$ cat src/rtl/aes_pnm_seq_ctrl_if.sv
// Command/status and array-strobe bundle between host, round-key supplier and
// the AES near-memory round sequencer.
interface aes_pnm_seq_ctrl_if #(
   parameter int ADDR_W = 6,
   parameter int BLK_W  = 4
);
   logic              start;
   logic              abort;
   logic              enc_dec;
   logic [1:0]        key_mode;
   logic [ADDR_W-1:0] base_addr;
   logic [BLK_W-1:0]  num_blocks;
   logic              rk_ack;
   logic              busy;
   logic              done;
   logic              err;
   logic              sra_en;
   logic              pe_en;
   logic              load_psum;
   logic              subbytes_sel;
   logic              mem_wr_en;
   logic [1:0]        op_sel;
   logic              inv_sel;
   logic [ADDR_W-1:0] row_addr;
   logic [ADDR_W-1:0] mem_wr_row;
   logic [3:0]        round;
   logic [BLK_W-1:0]  blk_idx;
   logic              rk_req;

   modport master (
      output start, abort, enc_dec, key_mode, base_addr, num_blocks, rk_ack,
      input  busy, done, err, sra_en, pe_en, load_psum, subbytes_sel, mem_wr_en,
             op_sel, inv_sel, row_addr, mem_wr_row, round, blk_idx, rk_req
   );

   modport slave (
      input  start, abort, enc_dec, key_mode, base_addr, num_blocks, rk_ack,
      output busy, done, err, sra_en, pe_en, load_psum, subbytes_sel, mem_wr_en,
             op_sel, inv_sel, row_addr, mem_wr_row, round, blk_idx, rk_req
   );
endinterface

$ cat src/rtl/aes_pnm_seq_ctrl.sv
// Multi-block AES-128/192/256 round sequencer for the FeRAM near-memory array.
// Optional round-key handshake in KEY is enabled by defining AES_PNM_RKREQ_EN.
module aes_pnm_seq_ctrl #(
   parameter int ROWS   = 4,
   parameter int ADDR_W = 6,
   parameter int BLK_W  = 4
) (
   input  logic                clk,
   input  logic                rst_n,
   aes_pnm_seq_ctrl_if.slave   bus
);
   localparam int RC_W = (ROWS > 1) ? $clog2(ROWS) : 1;

   typedef enum logic [2:0] {
      IDLE, LOAD, SUB, MIX, KEY, STORE, NEXT, DONE
   } state_t;

   state_t            state, nxt;
   logic [RC_W-1:0]   row_cnt;
   logic [3:0]        round_q;
   logic [BLK_W-1:0]  blk_q;
   logic              err_q;
   logic              enc_q;
   logic [3:0]        nr_q;
   logic [ADDR_W-1:0] base_q;
   logic [BLK_W-1:0]  nblk_q;

   logic              row_last, first_round, last_round, last_blk, illegal, key_go;
   logic [ADDR_W-1:0] addr;

   function automatic logic [3:0] nr_of(input logic [1:0] km);
      case (km)
         2'b00:   nr_of = 4'd10;
         2'b01:   nr_of = 4'd12;
         default: nr_of = 4'd14;
      endcase
   endfunction

`ifdef AES_PNM_RKREQ_EN
   assign key_go = bus.rk_ack;
`else
   logic unused_rk_ack;
   assign unused_rk_ack = bus.rk_ack;
   assign key_go        = 1'b1;
`endif

   assign row_last    = (row_cnt == RC_W'(ROWS - 1));
   // first_round is the round with no SubBytes (r=0 enc, r=Nr dec); last_round ends the block
   assign first_round = enc_q ? (round_q == 4'd0) : (round_q == nr_q);
   assign last_round  = enc_q ? (round_q == nr_q) : (round_q == 4'd0);
   assign last_blk    = (blk_q == nblk_q - BLK_W'(1));
   assign illegal     = (bus.key_mode == 2'b11) || (bus.num_blocks == '0);
   assign addr        = base_q + ADDR_W'(32'(blk_q) * ROWS) + ADDR_W'(row_cnt);

   always_ff @(posedge clk or negedge rst_n) begin
      if (!rst_n) state <= IDLE;
      else        state <= nxt;
   end

   always_comb begin
      nxt = state;
      case (state)
         IDLE:    if (bus.start) nxt = illegal ? DONE : LOAD;
         LOAD:    if (row_last) nxt = first_round ? KEY : SUB;
         SUB:     nxt = (enc_q && !last_round) ? MIX : KEY;
         MIX:     nxt = enc_q ? KEY : STORE;
         KEY:     if (key_go) nxt = (enc_q || first_round || last_round) ? STORE : MIX;
         STORE:   if (row_last) nxt = NEXT;
         NEXT:    nxt = (last_round && last_blk) ? DONE : LOAD;
         DONE:    nxt = IDLE;
         default: nxt = IDLE;
      endcase
      if (bus.abort) nxt = IDLE;
   end

   always_ff @(posedge clk or negedge rst_n) begin
      if (!rst_n) begin
         row_cnt <= '0;
         round_q <= '0;
         blk_q   <= '0;
         err_q   <= 1'b0;
      end else if (nxt == IDLE) begin
         row_cnt <= '0;
         round_q <= '0;
         blk_q   <= '0;
         err_q   <= 1'b0;
      end else begin
         case (state)
            IDLE: begin
               row_cnt <= '0;
               blk_q   <= '0;
               err_q   <= illegal;
               if (!illegal) round_q <= bus.enc_dec ? 4'd0 : nr_of(bus.key_mode);
            end
            LOAD, STORE: row_cnt <= row_last ? '0 : row_cnt + RC_W'(1);
            NEXT: begin
               if (!last_round)
                  round_q <= enc_q ? round_q + 4'd1 : round_q - 4'd1;
               else if (!last_blk) begin
                  blk_q   <= blk_q + BLK_W'(1);
                  round_q <= enc_q ? 4'd0 : nr_q;
               end
            end
            default: ;
         endcase
      end
   end

   // Command fields are only observed while busy, so they need no reset
   always_ff @(posedge clk) begin
      if (state == IDLE && bus.start) begin
         enc_q  <= bus.enc_dec;
         nr_q   <= nr_of(bus.key_mode);
         base_q <= bus.base_addr;
         nblk_q <= bus.num_blocks;
      end
   end

   always_comb begin
      bus.busy         = (state != IDLE);
      bus.done         = 1'b0;
      bus.err          = 1'b0;
      bus.sra_en       = 1'b0;
      bus.pe_en        = 1'b0;
      bus.load_psum    = 1'b0;
      bus.subbytes_sel = 1'b0;
      bus.mem_wr_en    = 1'b0;
      bus.op_sel       = 2'b00;
      bus.inv_sel      = (state != IDLE) && !enc_q;
      bus.row_addr     = '0;
      bus.mem_wr_row   = '0;
      bus.round        = round_q;
      bus.blk_idx      = blk_q;
      bus.rk_req       = 1'b0;
      case (state)
         LOAD: begin
            bus.sra_en    = 1'b1;
            bus.pe_en     = 1'b1;
            bus.load_psum = 1'b1;
            bus.row_addr  = addr;
         end
         SUB: begin
            bus.pe_en        = 1'b1;
            bus.load_psum    = 1'b1;
            bus.subbytes_sel = 1'b1;
         end
         MIX: begin
            bus.pe_en  = 1'b1;
            bus.op_sel = 2'b10;
         end
         KEY: begin
            bus.pe_en  = key_go;
            bus.op_sel = key_go ? 2'b01 : 2'b00;
`ifdef AES_PNM_RKREQ_EN
            bus.rk_req = 1'b1;
`endif
         end
         STORE: begin
            bus.mem_wr_en  = 1'b1;
            bus.mem_wr_row = addr;
         end
         DONE: begin
            bus.done = 1'b1;
            bus.err  = err_q;
         end
         default: ;
      endcase
   end
endmodule

$ cat src/flat_wrapper.sv
// flat-port wrapper written by rule: the top's interface ports become plain ports
module aes_pnm_seq_ctrl_flat 
#(
   parameter int ROWS   = 4,
   parameter int ADDR_W = 6,
   parameter int BLK_W  = 4
)
  (clk, rst_n, bus_start, bus_abort, bus_enc_dec, bus_key_mode, bus_base_addr, bus_num_blocks, bus_rk_ack, bus_busy, bus_done, bus_err, bus_sra_en, bus_pe_en, bus_load_psum, bus_subbytes_sel, bus_mem_wr_en, bus_op_sel, bus_inv_sel, bus_row_addr, bus_mem_wr_row, bus_round, bus_blk_idx, bus_rk_req);
  aes_pnm_seq_ctrl_if #(.ADDR_W(ADDR_W), .BLK_W(BLK_W)) bus_i ();
  input  logic clk;
  input  logic rst_n;
  input wire logic [$bits(bus_i.start)-1:0] bus_start;
  input wire logic [$bits(bus_i.abort)-1:0] bus_abort;
  input wire logic [$bits(bus_i.enc_dec)-1:0] bus_enc_dec;
  input wire logic [$bits(bus_i.key_mode)-1:0] bus_key_mode;
  input wire logic [$bits(bus_i.base_addr)-1:0] bus_base_addr;
  input wire logic [$bits(bus_i.num_blocks)-1:0] bus_num_blocks;
  input wire logic [$bits(bus_i.rk_ack)-1:0] bus_rk_ack;
  output wire logic [$bits(bus_i.busy)-1:0] bus_busy;
  output wire logic [$bits(bus_i.done)-1:0] bus_done;
  output wire logic [$bits(bus_i.err)-1:0] bus_err;
  output wire logic [$bits(bus_i.sra_en)-1:0] bus_sra_en;
  output wire logic [$bits(bus_i.pe_en)-1:0] bus_pe_en;
  output wire logic [$bits(bus_i.load_psum)-1:0] bus_load_psum;
  output wire logic [$bits(bus_i.subbytes_sel)-1:0] bus_subbytes_sel;
  output wire logic [$bits(bus_i.mem_wr_en)-1:0] bus_mem_wr_en;
  output wire logic [$bits(bus_i.op_sel)-1:0] bus_op_sel;
  output wire logic [$bits(bus_i.inv_sel)-1:0] bus_inv_sel;
  output wire logic [$bits(bus_i.row_addr)-1:0] bus_row_addr;
  output wire logic [$bits(bus_i.mem_wr_row)-1:0] bus_mem_wr_row;
  output wire logic [$bits(bus_i.round)-1:0] bus_round;
  output wire logic [$bits(bus_i.blk_idx)-1:0] bus_blk_idx;
  output wire logic [$bits(bus_i.rk_req)-1:0] bus_rk_req;
  assign bus_i.start = bus_start;
  assign bus_i.abort = bus_abort;
  assign bus_i.enc_dec = bus_enc_dec;
  assign bus_i.key_mode = bus_key_mode;
  assign bus_i.base_addr = bus_base_addr;
  assign bus_i.num_blocks = bus_num_blocks;
  assign bus_i.rk_ack = bus_rk_ack;
  assign bus_busy = bus_i.busy;
  assign bus_done = bus_i.done;
  assign bus_err = bus_i.err;
  assign bus_sra_en = bus_i.sra_en;
  assign bus_pe_en = bus_i.pe_en;
  assign bus_load_psum = bus_i.load_psum;
  assign bus_subbytes_sel = bus_i.subbytes_sel;
  assign bus_mem_wr_en = bus_i.mem_wr_en;
  assign bus_op_sel = bus_i.op_sel;
  assign bus_inv_sel = bus_i.inv_sel;
  assign bus_row_addr = bus_i.row_addr;
  assign bus_mem_wr_row = bus_i.mem_wr_row;
  assign bus_round = bus_i.round;
  assign bus_blk_idx = bus_i.blk_idx;
  assign bus_rk_req = bus_i.rk_req;
  aes_pnm_seq_ctrl #(.ROWS(ROWS), .ADDR_W(ADDR_W), .BLK_W(BLK_W)) u_core (.clk(clk), .rst_n(rst_n), .bus(bus_i));
endmodule
$ cat config.mk
export PLATFORM = asap7
export DESIGN_NAME = aes_pnm_seq_ctrl_flat
export DESIGN_NICKNAME = d
export VERILOG_FILES = /design/src/rtl/aes_pnm_seq_ctrl_if.sv /design/src/rtl/aes_pnm_seq_ctrl.sv /design/src/flat_wrapper.sv
export SDC_FILE = /design/constraint.sdc
export NUM_CORES = 1
export LEC_CHECK = 0
export BUFFER_PORTS_ARGS = -buffer_cell BUFx2_ASAP7_75t_R
export CELL_PAD_IN_SITES_DETAIL_PLACEMENT = 1
export CELL_PAD_IN_SITES_GLOBAL_PLACEMENT = 2
export CORE_MARGIN = 1.5
export CORE_UTILIZATION = 32
export CORNER = BC
export CTS_CLUSTER_DIAMETER = 20
export DETAILED_ROUTE_END_ITERATION = 16
export GPL_TIMING_DRIVEN = 0
export PLACE_DENSITY = 0.76
export SLEW_MARGIN = 5
export SYNTH_ARGS = -nofsm -noshare
export SYNTH_HDL_FRONTEND = slang
export SYNTH_SLANG_ARGS = --single-unit
$ cat constraint.sdc
# times in ps, capacitances in fF
create_clock -name clk -period 250 [get_ports clk]
set_clock_uncertainty 20 [all_clocks]
set_input_delay 12.5 -clock clk [delete_from_list [all_inputs] [get_ports clk]]
set_output_delay 12.5 -clock clk [all_outputs]
set_load 1 [all_outputs]
$ cat asap7_excerpts/config.mk
# From asap7/config.mk (excerpt)
# The design's config.mk overrides what is set with ?=.
export DONT_USE_CELLS          = *x1p*_ASAP7* *xp*_ASAP7*
export DONT_USE_CELLS          += SDF* ICG*
export PLACE_DENSITY ?= 0.60
export MIN_ROUTING_LAYER       ?= M2
export MIN_CLK_ROUTING_LAYER   ?= M4
export MAX_ROUTING_LAYER       ?= M7
$ cat asap7_excerpts/tech.lef
# From asap7/lef/asap7_tech_1x_201209.lef (excerpt)
LAYER M2
  TYPE ROUTING ;
  DIRECTION HORIZONTAL ;
  WIDTH 0.018 ;
  PITCH 0.045 0.036 ;
END M2
LAYER M3
  TYPE ROUTING ;
  DIRECTION VERTICAL ;
  PITCH 0.036 ;
  WIDTH 0.018 ;
END M3
LAYER M4
  TYPE ROUTING ;
  DIRECTION HORIZONTAL ;
  PITCH 0.048 ;
  WIDTH 0.024 ;
END M4
LAYER M5
  TYPE ROUTING ;
  DIRECTION VERTICAL ;
  PITCH 0.048 ;
  WIDTH 0.024 ;
END M5
LAYER M6
  TYPE ROUTING ;
  DIRECTION HORIZONTAL ;
  PITCH 0.064 ;
  WIDTH 0.032 ;
END M6
LAYER M7
  TYPE ROUTING ;
  DIRECTION VERTICAL ;
  PITCH 0.064 ;
  WIDTH 0.032 ;
  TYPE ROUTING ;
  DIRECTION VERTICAL ;
END M7
# From asap7/lef/asap7sc7p5t_28_R_1x_220121a.lef (excerpt)
SITE asap7sc7p5t
  CLASS CORE ;
  SIZE 0.054 BY 0.270 ;
END asap7sc7p5t
$ cat asap7_excerpts/setRC.tcl
# From asap7/setRC.tcl (excerpt)
# kohm/um and fF/um, for estimates until the routed wires are extracted.
set_layer_rc -layer M2 -resistance 4.62311E-02 -capacitance 1.84542E-01
set_layer_rc -layer M3 -resistance 3.63251E-02 -capacitance 1.53955E-01
set_layer_rc -layer M4 -resistance 2.03083E-02 -capacitance 1.89434E-01
set_layer_rc -layer M5 -resistance 1.93005E-02 -capacitance 1.71593E-01
set_layer_rc -layer M6 -resistance 1.18619E-02 -capacitance 1.76146E-01
set_layer_rc -layer M7 -resistance 1.25311E-02 -capacitance 1.47030E-01
set_wire_rc -signal -resistance 3.23151E-02 -capacitance 1.73323E-01
set_wire_rc -clock -resistance 5.13971E-02 -capacitance 1.44549E-01
$ cat asap7_excerpts/cells.lib
/* An excerpt, not the whole library; the values are those that the flow read. It holds, for a
   selection of cell families, the type with the most instances after synthesis of the first run.
   Some cells of the worst setup path after synthesis of the first run are included. Some of that
   path's arcs have their delay table, with only the index points near the path's slews and loads.
   Where several tables fit an arc's edges, the slowest sets its delay; tables that set no delay on
   this path are left out. The other tables are samples, cut to their first index points. Units and
   nominal conditions, the same in each file, are given once. Other cells, attributes and tables are
   omitted. */
/* asap7/lib/NLDM/asap7sc7p5t_INVBUF_RVT_FF_nldm_220122.lib.gz */
library (asap7sc7p5t_INVBUF_RVT_FF_nldm_211120) {
  delay_model : table_lookup;
  capacitive_load_unit (1,ff);
  leakage_power_unit : "1pW";
  time_unit : "1ps";
  voltage_unit : "1V";
  input_threshold_pct_fall : 50;
  input_threshold_pct_rise : 50;
  nom_temperature : 0;
  nom_voltage : 0.77;
  output_threshold_pct_fall : 50;
  output_threshold_pct_rise : 50;
  slew_lower_threshold_pct_fall : 10;
  slew_lower_threshold_pct_rise : 10;
  slew_upper_threshold_pct_fall : 90;
  slew_upper_threshold_pct_rise : 90;
  operating_conditions (PVT_0P77V_0C) {
    process : 1;
    temperature : 0;
    voltage : 0.77;
  }
  lu_table_template (delay_template_7x7_x1) {
    variable_1 : input_net_transition;
    variable_2 : total_output_net_capacitance;
  }
  cell (BUFx2_ASAP7_75t_R) {
    area : 0.0729;
    pin (Y) {
      direction : output;
      function : "A";
      timing () {
        related_pin : "A";
        timing_sense : positive_unate;
        timing_type : combinational;
        cell_rise (delay_template_7x7_x1) {
          index_1 ("10, 20");
          index_2 ("5.76, 11.52");
          values ( \
            "20.7855, 28.5441", \
            "23.4934, 31.2509" \
          );
        }
      }
    }
    pin (A) {
      direction : input;
      capacitance : 0.577042;
      rise_capacitance : 0.577042;
      fall_capacitance : 0.576706;
    }
  }
  cell (INVx1_ASAP7_75t_R) {
    area : 0.04374;
    leakage_power () {
      value : 32.6162;
    }
    pin (Y) {
      direction : output;
      function : "!A";
      timing () {
        related_pin : "A";
        timing_sense : negative_unate;
        timing_type : combinational;
        cell_fall (delay_template_7x7_x1) {
          index_1 ("20, 40, 80");
          index_2 ("0.72, 1.44, 2.88, 5.76");
          values ( \
            "7.4414, 10.1602, 14.3589, 21.2492", \
            "9.35102, 13.0167, 18.6943, 27.2499", \
            "11.6061, 16.525, 24.021, 35.6269" \
          );
        }
      }
    }
    pin (A) {
      direction : input;
      capacitance : 0.683716;
      rise_capacitance : 0.683678;
      fall_capacitance : 0.683716;
    }
  }
}
/* asap7/lib/NLDM/asap7sc7p5t_SIMPLE_RVT_FF_nldm_211120.lib.gz */
library (asap7sc7p5t_SIMPLE_RVT_FF_nldm_250407) {
  lu_table_template (delay_template_7x7) {
    variable_1 : input_net_transition;
    variable_2 : total_output_net_capacitance;
  }
  power_lut_template (power_template_7x7) {
    variable_1 : input_transition_time;
    variable_2 : total_output_net_capacitance;
  }
  cell (AND2x2_ASAP7_75t_R) {
    area : 0.08748;
    cell_leakage_power : 91.3895;
    leakage_power () {
      value : 91.3895;
    }
    pin (Y) {
      direction : output;
      function : "(A * B)";
      timing () {
        related_pin : "B";
        timing_sense : positive_unate;
        timing_type : combinational;
        cell_fall (delay_template_7x7) {
          index_1 ("5, 10");
          index_2 ("1.44, 2.88, 5.76");
          values ( \
            "13.9294, 16.1726, 19.993", \
            "15.5715, 17.8149, 21.6388" \
          );
        }
      }
    }
    pin (A) {
      direction : input;
      capacitance : 0.565527;
      rise_capacitance : 0.565527;
      fall_capacitance : 0.554236;
    }
    pin (B) {
      direction : input;
      capacitance : 0.577011;
      rise_capacitance : 0.576139;
      fall_capacitance : 0.577011;
    }
  }
  cell (FAx1_ASAP7_75t_R) {
    area : 0.20412;
    pin (CON) {
      direction : output;
      function : "(!A * !B) + (!A * !CI) + (!B * !CI)";
      timing () {
        related_pin : "CI";
        timing_sense : negative_unate;
        timing_type : combinational;
        when : "(A * !B)";
        cell_fall (delay_template_7x7) {
          index_1 ("20, 40, 80");
          index_2 ("0.72, 1.44");
          values ( \
            "15.3452, 18.5059", \
            "19.2568, 23.4233", \
            "24.2047, 29.6151" \
          );
        }
      }
    }
    pin (SN) {
      direction : output;
      function : "(A * B * !CI) + (A * !B * CI) + (!A * B * CI) + (!A * !B * !CI)";
    }
    pin (A) {
      direction : input;
      capacitance : 2.04328;
      rise_capacitance : 2.04328;
      fall_capacitance : 2.0414;
    }
    pin (B) {
      direction : input;
      capacitance : 2.24198;
      rise_capacitance : 2.23871;
      fall_capacitance : 2.24198;
    }
    pin (CI) {
      direction : input;
      capacitance : 1.65129;
      rise_capacitance : 1.64904;
      fall_capacitance : 1.65129;
    }
  }
  cell (NOR2x1_ASAP7_75t_R) {
    area : 0.08748;
    cell_leakage_power : 45.8729;
    leakage_power () {
      value : 45.8729;
    }
    pin (Y) {
      direction : output;
      function : "(!A * !B)";
      timing () {
        related_pin : "A";
        timing_sense : negative_unate;
        timing_type : combinational;
        cell_fall (delay_template_7x7) {
          index_1 ("20, 40");
          index_2 ("1.44, 2.88, 5.76");
          values ( \
            "13.0528, 16.8839, 23.7075", \
            "16.8677, 21.8466, 29.9675" \
          );
        }
      }
      internal_power () {
        related_pin : "B";
        rise_power (power_template_7x7) {
          index_1 ("5, 10");
          index_2 ("0.72, 1.44");
          values ( \
            "0.582777, 0.596245", \
            "0.567803, 0.578972" \
          );
        }
      }
    }
    pin (A) {
      direction : input;
      capacitance : 1.08944;
      rise_capacitance : 1.05275;
      fall_capacitance : 1.08944;
    }
    pin (B) {
      direction : input;
      capacitance : 1.10419;
      rise_capacitance : 1.10419;
      fall_capacitance : 1.10223;
    }
  }
  cell (XNOR2x2_ASAP7_75t_R) {
    area : 0.16038;
    pin (Y) {
      direction : output;
      function : "(A * B) + (!A * !B)";
      timing () {
        related_pin : "B";
        timing_sense : non_unate;
        timing_type : combinational;
        cell_rise (delay_template_7x7) {
          index_1 ("20, 40, 80");
          index_2 ("1.44, 2.88, 5.76");
          values ( \
            "24.3823, 26.647, 30.717", \
            "27.984, 30.251, 34.3231", \
            "33.1852, 35.4639, 39.5367" \
          );
        }
      }
    }
    pin (A) {
      direction : input;
      capacitance : 1.08224;
      rise_capacitance : 1.07583;
      fall_capacitance : 1.08224;
    }
    pin (B) {
      direction : input;
      capacitance : 1.01434;
      rise_capacitance : 1.01434;
      fall_capacitance : 0.918217;
    }
  }
}
/* asap7/lib/NLDM/asap7sc7p5t_SEQ_RVT_FF_nldm_220123.lib */
library (asap7sc7p5t_SEQ_RVT_FF_nldm_220123) {
  lu_table_template (delay_template_7x7) {
    variable_1 : input_net_transition;
    variable_2 : total_output_net_capacitance;
  }
  cell (DFFASRHQNx1_ASAP7_75t_R) {
    area : 0.37908;
    pin (QN) {
      direction : output;
      function : "IQN";
      timing () {
        related_pin : "CLK";
        timing_sense : non_unate;
        timing_type : rising_edge;
        cell_rise (delay_template_7x7) {
          index_1 ("5, 10, 20");
          index_2 ("0.72, 1.44");
          values ( \
            "36.9439, 40.4758", \
            "38.459, 42.001", \
            "41.1668, 44.7092" \
          );
        }
      }
    }
    pin (CLK) {
      direction : input;
      capacitance : 0.503152;
      rise_capacitance : 0.503152;
      fall_capacitance : 0.502958;
    }
    pin (D) {
      direction : input;
      capacitance : 0.623429;
      rise_capacitance : 0.623429;
      fall_capacitance : 0.620511;
    }
    pin (RESETN) {
      direction : input;
      capacitance : 0.802909;
      rise_capacitance : 0.802909;
      fall_capacitance : 0.800303;
    }
    pin (SETN) {
      direction : input;
      capacitance : 1.16446;
      rise_capacitance : 1.16211;
      fall_capacitance : 1.16446;
    }
    ff (IQN,IQNN) {
      clear : "!SETN";
      clocked_on : "CLK";
      next_state : "!D";
      preset : "!RESETN";
    }
  }
}
Word-level counts from Yosys, hierarchy flattened. Cells that the tools add are included.

Output and inout bits: 32. Bits in registers: 29. Logic and storage cells: 96. Input port bits: 18.

$add $sub $neg: 7. Reduce and logical (&&, ||, !) cells: 23. Equal/unequal tests: 16. Multiplexer cells: 41.

Operators by type and width (number): 2-to-1 mux 4 bit (10); 2-to-1 mux 3 bit (9); one-hot mux 3 bit (8 select lines) (1); one-hot mux 4 bit (2 select lines) (2); equality test 3 bit, second input constant (4); 2-to-1 mux 1 bit (12); 2-to-1 mux 6 bit (2); nonzero test 3 bit (3); adder 4 x 1 -> 4 bit, second input constant (2); equality test 4 bit (2); logical NOT 4 bit (2); one-hot mux 2 bit (2 select lines) (2); subtractor 4 x 1 -> 4 bit, second input constant (2); adder 6 x 2 -> 6 bit (1); adder 6 bit (1); equality test 3 x 2 -> 1 bit, second input constant (2); logical NOT 3 bit (2); != test 3 bit, second input constant (2); one-hot mux 3 bit (2 select lines) (1); AND reduction 3 bit (2); equality test 2 bit, second input constant (2); logical AND 1 bit (4); 2-to-1 mux 2 bit (2); != test 4 bit, second input constant (1); other kinds (10) (14).

Longest topological paths before layout. Gate-level depths: netlist of the first run.

Depth after elaboration: 10. Depth in mapped cells: 11. Depth with buffers taken out: 10.

Least setup slack after synthesis of the first run. OpenSTA, ideal clock, no wires.

Kind: register to output. From: reg u_core.row_cnt[0]. To: out bus_mem_wr_row[5]. Cell stages (with the launch flop): 12. Required time: 217.5 ps. Setup slack: -13.7 ps. Arrival time: 231.2 ps. Path buffers: 1. Cell sequence: DFFASRHQNx1 > BUFx2 > NOR2x1 > FAx1 > INVx1 > FAx1 > INVx1 > FAx1 > FAx1 > XNOR2x2 > XNOR2x2 > AND2x2.

Longest elaborated chain between the ends: 2.

Ends and longest elaborated chain: start: declaration (line aes_pnm_seq_ctrl.sv:19) `logic [RC_W-1:0] row_cnt;`; start signal: assignment (line aes_pnm_seq_ctrl.sv:95) `LOAD, STORE: row_cnt <= row_last ? '0 : row_cnt + RC_W'(1);`; adder 6 x 2 -> 6 bit (line aes_pnm_seq_ctrl.sv:53) `assign addr = base_q + ADDR_W'(32'(blk_q) * ROWS) + ADDR_W'(row_cnt);`; 2-to-1 mux 6 bit (line aes_pnm_seq_ctrl.sv:135) `case (state)`; end: declaration (line flat_wrapper.sv:30) `output wire logic [$bits(bus_i.mem_wr_row)-1:0] bus_mem_wr_row;`.

Every way passes these cells.

Final worst setup path of the first run. Same ends and word-level chain as after synthesis.

Cells and area after synthesis of the first run, for the excerpt's cell types.
Instances and area: INVx1 (number 32, area of all instances 1.400 um^2); NOR2x1 (number 23, area of all instances 2.012 um^2); AND2x2 (number 22, area of all instances 1.925 um^2); DFFASRHQNx1 (number 14, area of all instances 5.307 um^2); XNOR2x2 (number 10, area of all instances 1.604 um^2); BUFx2 (number 8, area of all instances 0.583 um^2); FAx1 (number 5, area of all instances 1.021 um^2); other types (37) (number 137, area of all instances 17.161 um^2); total (number 251, area of all instances 31.012 um^2).

Slew, load and delay along the worst setup path after synthesis of the first run. OpenSTA, ideal clock, no wires.

Kind: register to output. Launch clock arrival: 0.0 ps.

Arc by arc: DFFASRHQNx1 (arc CLK->QN, transitions rise->rise, input transition 0.0 ps, load capacitance 0.58 fF, cell delay 34.7 ps, output arrival 34.7 ps); BUFx2 (arc A->Y, transitions rise->rise, input transition 12.5 ps, load capacitance 6.34 fF, cell delay 22.2 ps, output arrival 57.0 ps); NOR2x1 (arc A->Y, transitions rise->fall, input transition 21.7 ps, load capacitance 1.65 fF, cell delay 14.0 ps, output arrival 70.9 ps); FAx1 (arc CI->CON, transitions fall->rise, input transition 15.6 ps, load capacitance 0.68 fF, cell delay 16.4 ps, output arrival 87.4 ps); INVx1 (arc A->Y, transitions rise->fall, input transition 25.9 ps, load capacitance 1.65 fF, cell delay 11.7 ps, output arrival 99.0 ps); FAx1 (arc CI->CON, transitions fall->rise, input transition 14.2 ps, load capacitance 0.68 fF, cell delay 16.0 ps, output arrival 115.1 ps); INVx1 (arc A->Y, transitions rise->fall, input transition 26.0 ps, load capacitance 1.65 fF, cell delay 11.7 ps, output arrival 126.7 ps); FAx1 (arc CI->CON, transitions fall->rise, input transition 14.2 ps, load capacitance 1.65 fF, cell delay 21.2 ps, output arrival 148.0 ps); FAx1 (arc CI->CON, transitions rise->fall, input transition 35.7 ps, load capacitance 0.92 fF, cell delay 19.5 ps, output arrival 167.5 ps); XNOR2x2 (arc B->Y, transitions fall->rise, input transition 25.8 ps, load capacitance 1.01 fF, cell delay 24.7 ps, output arrival 192.2 ps); XNOR2x2 (arc B->Y, transitions rise->fall, input transition 8.2 ps, load capacitance 1.15 fF, cell delay 24.8 ps, output arrival 217.0 ps); AND2x2 (arc B->Y, transitions fall->fall, input transition 8.0 ps, load capacitance 1.00 fF, cell delay 14.2 ps, output arrival 231.2 ps).

Arrival time: 231.2 ps. Required time: 217.5 ps. Setup slack: -13.7 ps.

==> summary.txt, run 1 <==
Run status
  • Outcome: finished with violations
  • Violated checks: setup timing

Setup path
  • Setup crit start: u_core.row_cnt[0]
  • Endpoint kind of the worst setup timing path: output pin
  • Count of cells along the worst register-to-register path: 8
  • Launching element type of the critical path: flip-flop
  • Most frequent cell on the critical path: FAx1_ASAP7_75t_R
  • Destination of the worst register-to-register timing path: u_core.bus.round[1]
  • Worst R2R Setup Slack: -9 ps
  • Critical-path cell list: NOR2x2 -> FAx1 -> INVx1 -> FAx1 -> INVx1 -> FAx1 -> FAx1 -> XNOR2x2 -> XNOR2x2 -> AND2x2 -> BUFx3
  • Startpoint of the worst-slack reg-to-reg timing path: u_core.bus.round[1]
  • Critical path data required time: 218 ps
  • Arrival time at the worst endpoint: 285 ps
  • Longest individual stage delay on the worst path: 54 ps
  • Worst-path fanout max: 2
  • Slowest cell on the critical path: DFFASRHQNx1_ASAP7_75t_R
  • Type of the worst setup path: flip-flop to output pin

Synth
  • Yosys cell types: 44
  • #FFs+latches synth: 27
  • Cell area after synthesis: 31.0 um2
  • Synth area leaders: DFFASRHQNx1_ASAP7_75t_R, DFFHQNx1_ASAP7_75t_R, NOR2x1_ASAP7_75t_R
  • Per-instance average area after synthesis: 0.124 um2
  • Post-synth top flop: DFFASRHQNx1_ASAP7_75t_R
  • Part of the Yosys area used for sequential elements: 29.3%
  • Area leader, netlist: DFFASRHQNx1_ASAP7_75t_R
  • Leading post-synthesis cells by instance count: INVx1_ASAP7_75t_R, NOR2x1_ASAP7_75t_R, AND2x2_ASAP7_75t_R, AO21x1_ASAP7_75t_R
  • Synth Instances: 251
  • Most numerous cell in the Yosys netlist: INVx1_ASAP7_75t_R
  • Count of yosys warnings during synthesis: 1
  • Fraction of post-synthesis cell area in the top cell type by area: 17.1%
  • Fraction of registers with async set or reset after synthesis: 51.9%

Global routing
  • Via count of the first global-routing pass: 2626
  • Total gr overflow: 0
  • All-layer global routing usage: 5.80%
  • First-pass GRT wire length: 1.25 mm
  • Maximum number of pins on one net before global-route repair: 17

Clock network
  • H-Tree Depth: 1
  • Clk buf depth: 2
  • Clock net sink count: 27
  • CTS tree: built
  • Worst skew pair latency: 41 ps
  • Clk pin slew, worst setup/hold paths: 39 ps
  • Clock root buffer master: BUFx2_ASAP7_75t_R
  • Clock buffer count from CTS: 3

Power
  • Highest ir drop seen on vdd: 0.00387 V
  • Relative contribution of combinational cells to total power: 53.1%
  • P per Cell Area: 15800 nW/um2
  • Total net switching power: 0.000245 W
  • Switching portion of total power: 35.3%
  • Sequential share of power: 28.5%
  • Clock network power share: 18.4%
  • Cell-internal power: 0.000448 W
  • Leakage power figure: 28.5 nW

STA
  • Final Max Slew Viols: 0
  • Slew Limit Headroom: 83.6%
  • Fmax achieved: 3150 MHz
  • # setup viols final: 16
  • Unrepaired setup endpoints after global routing: yes
  • Number of failing hold endpoints at the final stage: 0
  • Slew of the pin with the lowest slew margin: 52.3 ps
  • Crit share post-route: 127%
  • Hold slack: 1.81 ps
  • Final worst-path setup slack: -67.1 ps
  • Post-layout min period: 317 ps

Placed design
  • Weighted congestion reported at the end of routability-driven placement: 0.509
  • Estimated wirelength of the detail-placed design: 587 um
  • IO buf count: 47
  • Worst setup slack after placement: -35.7 ps

Final layout
  • Antenna diode count: 0
  • Area added between synthesis and finish: 40.9%
  • Proportion of layout cells with a drive suffix above 1: 56.8%
  • Number of nets in the final layout: 408
  • Post-route core utilization: 45.7%

Floorplan
  • Floorplan die width: 12.8 um
  • Area of the core: 95.5 um2
  • Number of top-level pins: 50
  • Die area: 165 um2
  • Effective utilization at floorplan: 32.5%
  • Placement row count: 36
  • Die H: 12.8 um

Route
  • DR vias: 2571
  • Pre-antenna DRT Iters: 2
  • Number of nets with antenna violations after routing: 0
  • Routed wire length: 785 um
  • Vias per cell: 5.64
  • Violation count after the first detailed-route iteration: 39
  • Wire length per cell after detailed routing: 1.72 um
  • Remaining design rule violation count: 0

Hold path
  • Beginning of the worst hold path: bus_start
  • Capture endpoint of the worst hold path: u_core.base_q[2]
  • Cell count of the worst hold path: 4
  • Worst hold path class: input pin to flip-flop

Job
  • Number of max-capacitance violations reported: 0
how the worst max path moves through the flow:
stage	endpoint	slack, ps	cells past startpoint
floorplan	bus_mem_wr_row[5]	-12	10
global placement	bus_mem_wr_row[5]	-35	11
detailed placement	bus_mem_wr_row[5]	-36	11
CTS	bus_mem_wr_row[5]	-72	12
global route	bus_row_addr[5]	-78	11
finish	bus_mem_wr_row[5]	-67	11
power by group through the flow:
stage	logic, W	clock network [W]	registers, W
2_1_floorplan	0.000267	0	0.000198
3_3_place_gp	0.000315	0	0.000201
3_5_place_dp	0.000317	0	0.000201
4_1_cts	0.000366	0.000128	0.000196
5_1_grt	0.000386	0.000132	0.000200
6_report	0.000368	0.000127	0.000197
critical path, delay by kind of cell (launching register included):
family / cells / cell delay [ps]
fa+ha+maj: 4 / 77
flops: 1 / 54
xor+xnor: 2 / 50
buf+inv: 3 / 36
simple gates: 2 / 26
final cells by class:
class | instances | area (um2)
repair buffers | 118 | 9.08
plain buffers | 14 | 1.59
tie cells | 15 | 0.656
multi-input cells | 173 | 19.0
inverters | 33 | 1.52
flip-flops and latches | 27 | 9.13
fillers | 697 | 51.8
clock buffers | 4 | 0.656
well taps | 72 | 2.10
kinds of logic after synthesis:
kind of cell             after synthesis  share of synthesized area [%]
XOR/XNOR                              15                           7.85
flip-flops                            27                           29.3
AO/OA/AOI/OAI                         59                           20.8
buffers and inverters                 49                           10.2
other                                  2                          0.282
adder cells (fa/ha/maj)                5                           3.29
AND/OR/NAND/NOR                       94                           28.3
cell usage in the layout (no fill, tap or decap), types with 3 or more instances in the layout:
cell / n
FAx1_ASAP7_75t_R: 5
INVx2_ASAP7_75t_R: 5
AND2x2_ASAP7_75t_R: 19
OR3x1_ASAP7_75t_R: 9
OR2x2_ASAP7_75t_R: 4
AO21x1_ASAP7_75t_R: 20
OA21x2_ASAP7_75t_R: 14
OA211x2_ASAP7_75t_R: 9
INVx1_ASAP7_75t_R: 28
AND2x4_ASAP7_75t_R: 3
AOI21x1_ASAP7_75t_R: 3
NOR2x1_ASAP7_75t_R: 22
AND4x1_ASAP7_75t_R: 3
DFFHQNx1_ASAP7_75t_R: 11
TIEHIx1_ASAP7_75t_R: 14
XNOR2x2_ASAP7_75t_R: 10
AND4x2_ASAP7_75t_R: 3
OAI21x1_ASAP7_75t_R: 5
BUFx2_ASAP7_75t_R: 103
NAND2x1_ASAP7_75t_R: 10
DFFASRHQNx1_ASAP7_75t_R: 14
AND3x1_ASAP7_75t_R: 9
XOR2x2_ASAP7_75t_R: 3
BUFx6f_ASAP7_75t_R: 7
BUFx3_ASAP7_75t_R: 23
per-stage QoR:
step,setup TNS [ps],std cells,instance area [um2],total power (W)
2_1_floorplan,-24.1,264,31.6,0.000465
3_3_place_gp,-208,383,37.1,0.000515
3_5_place_dp,-213,383,37.1,0.000517
4_1_cts,-366,456,43.5,0.000690
5_1_grt,-447,456,43.7,0.000718
6_report,-326,456,43.7,0.000692
flip-flops by register name (all words and copies together), names as in the netlist:
signal              count
u_core.base_q           6
u_core.bus.blk_idx      4
u_core.bus.round        4
u_core.enc_q            1
u_core.err_q            1
u_core.nblk_q           4
u_core.nr_q             2
u_core.row_cnt          2
u_core.state            3
what timing repair did:
action / CTS / global route
endpoints found under the hold margin: 32 / 0
resized for setup: 15 / 7
hold buffers: 52 / 0
setup buffers: 16 / 3
gates cloned: 1 / 0
pin swaps: 14 / 11
endpoints found under the setup margin: 19 / 18
metal layers:
layer  global-route usage [%]  wire [um]  up-vias
M1                          -          -     1066
M2                       12.7        333     1391
M3                       12.6        388       92
M4                       1.42         44       22
M5                       1.19         18        0
M6                          0          0        0
M7                          0          0        -
Power figures use the tool's default switching activity.
==> run 2: changes to the inputs <==
--- a/config.mk
+++ b/config.mk
@@ -15,6 +15,7 @@
 export DETAILED_ROUTE_END_ITERATION = 16
 export GPL_TIMING_DRIVEN = 0
 export PLACE_DENSITY = 0.76
+export SETUP_SLACK_MARGIN = 40.0
 export SLEW_MARGIN = 5
 export SYNTH_ARGS = -nofsm -noshare
 export SYNTH_HDL_FRONTEND = slang
==> constraint.sdc (replaced) <==
# times in ps, capacitances in fF
create_clock -name clk -period 250 [get_ports clk]
set_clock_uncertainty 20 [all_clocks]
set_input_delay 12.5 -clock clk [delete_from_list [all_inputs] [get_ports clk]]
set_output_delay 12.5 -clock clk [all_outputs]
set_load 10 [all_outputs]
==> summary.txt, run 2 (same netlist as run 1, synthesis figures left out) <==
Floorplan
  • Number of top-level pins: 50
  • Floorplan die width: 12.8 um
  • Effective utilization at floorplan: 32.5%
  • Area of the core: 95.5 um2
  • Placement row count: 36
  • Die area: 165 um2
  • Die H: 12.8 um

Setup path
  • Worst-path fanout max: 2
  • Arrival time at the worst endpoint: 290 ps
  • Critical-path cell list: BUFx3 -> NOR2x2 -> FAx1 -> INVx1 -> FAx1 -> INVx1 -> FAx1 -> FAx1 -> XNOR2x2 -> XNOR2x2 -> AND2x4 -> BUFx12f
  • Longest individual stage delay on the worst path: 45 ps
  • Critical path data required time: 218 ps
  • Endpoint kind of the worst setup timing path: output pin
  • Slowest cell on the critical path: DFFASRHQNx1_ASAP7_75t_R
  • Worst R2R Setup Slack: -7 ps
  • Startpoint of the worst-slack reg-to-reg timing path: u_core.bus.blk_idx[1]
  • Most frequent cell on the critical path: FAx1_ASAP7_75t_R
  • Destination of the worst register-to-register timing path: u_core.bus.round[1]
  • Launching element type of the critical path: flip-flop
  • Type of the worst setup path: flip-flop to output pin
  • Count of cells along the worst register-to-register path: 9

Clock network
  • CTS tree: built
  • Clock buffer count from CTS: 3
  • Clock net sink count: 27
  • H-Tree Depth: 1
  • Clk buf depth: 2
  • Clock root buffer master: BUFx2_ASAP7_75t_R
  • Worst skew pair latency: 41 ps
  • Clk pin slew, worst setup/hold paths: 37 ps

STA
  • Crit share post-route: 129%
  • Fmax achieved: 3100 MHz
  • Slew Limit Headroom: 83.7%
  • Slew of the pin with the lowest slew margin: 52.2 ps
  • Final worst-path setup slack: -72.3 ps
  • Unrepaired setup endpoints after global routing: yes
  • Final Max Slew Viols: 0
  • # setup viols final: 15
  • Setup_tns: -341 ps
  • Number of failing hold endpoints at the final stage: 0
  • Post-layout min period: 322 ps

Final layout
  • Max reg flops: 6
  • Proportion of layout cells with a drive suffix above 1: 63.1%
  • Most flops, register: u_core.base_q
  • Number of nets in the final layout: 431
  • Most common cell after layout, fill and taps aside: BUFx2_ASAP7_75t_R
  • Filler Cells Inserted: 696
  • Post-route cell area: 49.2 um2
  • FF+latch area: 9.11 um2
  • Multi-input gate area in the final layout: 19.6 um2
  • Post-route core utilization: 51.5%
  • Antenna diode count: 0
  • Area added between synthesis and finish: 58.8%
  • Non-filler instance count after layout: 479
  • Leading cell types in the layout, fill and taps excluded: BUFx2_ASAP7_75t_R, BUFx3_ASAP7_75t_R, BUFx6f_ASAP7_75t_R

Power
  • Overall power consumption: 0.000821 W
  • Highest ir drop seen on vdd: 0.00443 V
  • P per Cell Area: 16700 nW/um2
  • Leakage power figure: 36.2 nW

Hold path
  • Capture endpoint of the worst hold path: u_core.nr_q[1]
  • Beginning of the worst hold path: bus_key_mode[0]
  • Worst hold path class: input pin to flip-flop
  • Cell count of the worst hold path: 5

Route
  • Number of nets with antenna violations after routing: 0
  • M3 WL post-DR: 439 um
  • Violation count after the first detailed-route iteration: 32
  • Remaining design rule violation count: 0
  • Vias per cell: 5.72
  • Routed wire length: 861 um
  • Wl on M2: 348 um
  • M4 WL post-DR: 61 um
  • Wire length per cell after detailed routing: 1.80 um
  • DR vias: 2740
  • Pre-antenna DRT Iters: 3

Placed design
  • Dpl cells: 383
  • Estimated wirelength of the detail-placed design: 582 um
  • IO buf count: 47
  • Cell area after placement: 37.5 um2
  • Weighted congestion reported at the end of routability-driven placement: 0.521

Run status
  • Violated checks: setup timing
  • Outcome: finished with violations

Global routing
  • All-layer global routing usage: 6.26%
  • Maximum number of pins on one net before global-route repair: 17
  • First-pass GRT wire length: 1.34 mm
  • Via count of the first global-routing pass: 2699
  • Total gr overflow: 0

Job
  • Number of max-capacitance violations reported: 0
-- run 2: area by class of cell --
type	instances	area share, %
multi-input combinational	173	39.9
timing repair buffer	139	27.0
sequential	27	18.5
tap	72	4.26
buffer	16	4.15
inverter	33	3.49
clock buffer	4	1.33
tie	15	1.33
-- run 2: worst max path at each step --
stage / slack (ps) / from / cells past startpoint / to
after floorplan: -23 / u_core.row_cnt[1] / 10 / bus_mem_wr_row[5]
after global placement: -49 / u_core.row_cnt[1] / 11 / bus_row_addr[5]
after detailed placement: -49 / u_core.row_cnt[1] / 11 / bus_mem_wr_row[5]
after CTS: -75 / u_core.row_cnt[0] / 12 / bus_mem_wr_row[5]
after global routing: -81 / u_core.row_cnt[0] / 12 / bus_mem_wr_row[5]
final: -72 / u_core.row_cnt[0] / 12 / bus_row_addr[5]
-- run 2: timing repair --
action | in CTS | in global routing
setup buffers | 34 | 4
pin swaps | 24 | 15
resized for setup | 102 | 16
hold endpoints to repair | 32 | 0
cloned | 1 | 1
hold buffers | 52 | 0
setup endpoints to repair | 41 | 45
-- run 2: through the flow --
step	worst slack [ps]	hold WS, ps
finish	-72.3	0.999
global route	-81.3	2.25
CTS	-74.8	0.293
detailed placement	-48.7	-2.24
global placement	-48.8	-2.41
floorplan	-22.7	-24.4
-- run 2: worst max-delay path: cells and delay by family, from the launching register on --
kind / cells / cell delay, ps
adders and majority gates: 4 / 74
DFF: 1 / 45
and+or+nand+nor: 2 / 24
buffers and inverters: 4 / 53
xor gates and xnor gates: 2 / 52
-- run 2: metal layers --
layer	part of all wire [%]	vias up	track usage (%)
M7	0	-	0
M6	0	0	0
M5	1.4	0	0.866
M4	7.1	20	1.35
M3	51	119	13.9
M2	40	1488	13.8
M1	-	1113	-
-- run 2: power by group --
group	leakage, nW	total, W	internal, W	switching (W)
clock	0.587	0.000127	0.0000701	0.0000570
sequential	3.46	0.000195	0.000172	0.0000234
combinational	32.2	0.000499	0.000256	0.000242
==> run 3: changes to the inputs <==
--- a/config.mk
+++ b/config.mk
@@ -8,13 +8,14 @@
 export BUFFER_PORTS_ARGS = -buffer_cell BUFx2_ASAP7_75t_R
 export CELL_PAD_IN_SITES_DETAIL_PLACEMENT = 1
 export CELL_PAD_IN_SITES_GLOBAL_PLACEMENT = 2
+export CORE_ASPECT_RATIO = 1.4
 export CORE_MARGIN = 1.5
 export CORE_UTILIZATION = 32
 export CORNER = BC
 export CTS_CLUSTER_DIAMETER = 20
 export DETAILED_ROUTE_END_ITERATION = 16
 export GPL_TIMING_DRIVEN = 0
-export PLACE_DENSITY = 0.76
+export PLACE_DENSITY = 0.79
 export SETUP_SLACK_MARGIN = 40.0
 export SLEW_MARGIN = 5
 export SYNTH_ARGS = -nofsm -noshare
==> summary.txt, run 3 (same netlist as run 1, synthesis figures left out) <==
Run status
  • Outcome: finished with violations
  • Violated checks: setup timing

Global routing
  • Via count of the first global-routing pass: 2824
  • First-pass GRT wire length: 1.38 mm
  • Total gr overflow: 0
  • All-layer global routing usage: 6.59%
  • Maximum number of pins on one net before global-route repair: 17

Clock network
  • Clock root buffer master: BUFx4_ASAP7_75t_R
  • Worst skew pair latency: 43 ps
  • Clock buffer count from CTS: 3
  • Clock net sink count: 27
  • Clk pin slew, worst setup/hold paths: 23 ps
  • H-Tree Depth: 1
  • CTS tree: built
  • Clk buf depth: 2

Route
  • Routed wire length: 873 um
  • Pre-antenna DRT Iters: 3
  • DR vias: 2818
  • Violation count after the first detailed-route iteration: 83
  • Wire length per cell after detailed routing: 1.76 um
  • Remaining design rule violation count: 0
  • Vias per cell: 5.68
  • Number of nets with antenna violations after routing: 0

Power
  • P per Cell Area: 16700 nW/um2
  • Cell-internal power: 0.000507 W
  • Relative contribution of combinational cells to total power: 59.8%
  • Sequential share of power: 23.5%
  • Total net switching power: 0.000323 W
  • Highest ir drop seen on vdd: 0.00503 V
  • Clock network power share: 16.7%
  • Leakage power figure: 36.3 nW
  • Switching portion of total power: 39.0%

Hold path
  • Beginning of the worst hold path: bus_enc_dec
  • Worst hold path class: input pin to flip-flop

Setup path
  • Worst-path fanout max: 2
  • Startpoint of the worst-slack reg-to-reg timing path: u_core.bus.blk_idx[1]
  • Type of the worst setup path: flip-flop to output pin
  • Endpoint kind of the worst setup timing path: output pin
  • Critical path data required time: 218 ps
  • Setup crit start: u_core.row_cnt[0]
  • Arrival time at the worst endpoint: 291 ps
  • Launching element type of the critical path: flip-flop

Final layout
  • FF+latch area: 9.10 um2
  • Non-filler instance count after layout: 496
  • Max reg flops: 6
  • Number of nets in the final layout: 436
  • Proportion of layout cells with a drive suffix above 1: 63.3%
  • Filler Cells Inserted: 712
  • Antenna diode count: 0
  • Most common cell after layout, fill and taps aside: BUFx2_ASAP7_75t_R
  • Leading cell types in the layout, fill and taps excluded: BUFx2_ASAP7_75t_R, BUFx3_ASAP7_75t_R, BUFx6f_ASAP7_75t_R
  • Most flops, register: u_core.base_q
  • Area added between synthesis and finish: 60.2%
  • Multi-input gate area in the final layout: 19.5 um2
  • Post-route cell area: 49.7 um2

STA
  • Fmax achieved: 3090 MHz
  • Slew of the pin with the lowest slew margin: 47.8 ps
  • Number of failing hold endpoints at the final stage: 0
  • Post-layout min period: 324 ps
  • # setup viols final: 14
  • Crit share post-route: 129%
  • Final worst-path setup slack: -73.5 ps
  • Slew Limit Headroom: 85.1%
  • Final Max Slew Viols: 0
  • Unrepaired setup endpoints after global routing: yes

Floorplan
  • Effective utilization at floorplan: 33.1%
  • Die area: 166 um2
  • Number of top-level pins: 50
  • Placement row count: 42
  • Floorplan die width: 11.3 um
  • Area of the core: 93.7 um2
  • Die H: 14.6 um

Placed design
  • Cell area after placement: 37.8 um2
  • Estimated wirelength of the detail-placed design: 598 um
  • IO buf count: 47
  • Weighted congestion reported at the end of routability-driven placement: 0.514
  • Dpl cells: 395

Job
  • Number of max-capacitance violations reported: 0
## run 3: cell types whose count changed in the layout (fill, tap and decap cells not counted), sizes merged
| cell | change |
|---|---|
| BUF | +5 |
## run 3: per-layer routing
layer | track usage, % | up-vias | wire, um
M6 | 0 | 0 | 0
M4 | 1.28 | 26 | 48
M2 | 12.8 | 1548 | 304
M5 | 1.81 | 0 | 27
M7 | 0 | - | 0
M3 | 15.6 | 121 | 491
M1 | - | 1123 | -
## run 3: per-stage QoR
step | hold slack, ps | utilization [%] | worst slack (ps) | setup TNS [ps] | total power (W)
after floorplan | -24.4 | - | -22.7 | -69.1 | 0.000525
after global placement | -2.77 | 40.4 | -49.6 | -312 | 0.000578
after detailed placement | -2.43 | 40.4 | -50.2 | -325 | 0.000581
after CTS | 2.09 | 52.0 | -77.4 | -378 | 0.000817
after global routing | 3.45 | 53.0 | -86.9 | -490 | 0.000855
final | 2.44 | 53.0 | -73.5 | -336 | 0.000830
## run 3: path summary, 6_finish.rpt
path / end / slack, ps / cells past startpoint
min in group asynchronous: u_core.bus.round[2] / 9 / 6
max in group asynchronous: u_core.bus.blk_idx[1] / 188 / 6
max reg2reg: u_core.bus.round[1] / -5 / 9
min reg2reg: u_core.base_q[2] / 31 / 2
min: u_core.bus.round[3] / 2 / 5
max: bus_mem_wr_row[5] / -74 / 12
## run 3: layout make-up
type,instances,share of cell area (%)
multi-input cells,173,39.2
repair buffers,144,27.2
flip-flops and latches,27,18.3
well taps,84,4.93
plain buffers,16,4.08
inverters,33,3.49
clock buffers,4,1.50
tie cells,15,1.32
## run 3: timing repair
action                                  CTS  global route
hold buffers                             54             0
cloned                                    2             0
endpoints found under the hold margin    32             0
endpoints found under the setup margin   36            43
gates resized for setup                  95            18
setup buffers                            36             5
pin swaps                                24            12
## run 3: worst max-delay path, stage by stage, from the launching register on
cell and delay [ps]:
DFFASRHQNx1_ASAP7_75t_R 42, BUFx3_ASAP7_75t_R 16, NOR2x2_ASAP7_75t_R 9, FAx1_ASAP7_75t_R 16
INVx1_ASAP7_75t_R 12, FAx1_ASAP7_75t_R 17, INVx1_ASAP7_75t_R 12, FAx1_ASAP7_75t_R 22
FAx1_ASAP7_75t_R 20, XNOR2x2_ASAP7_75t_R 25, XNOR2x2_ASAP7_75t_R 27, AND2x4_ASAP7_75t_R 15
BUFx12f_ASAP7_75t_R 14
## run 3: power groups by stage
stage	clock network, W	registers, W	logic [W]
2_1_floorplan	0	0.000198	0.000327
4_1_cts	0.000141	0.000195	0.000481
6_report	0.000139	0.000195	0.000496
3_3_place_gp	0	0.000201	0.000377
3_5_place_dp	0	0.000201	0.000379
5_1_grt	0.000144	0.000198	0.000514
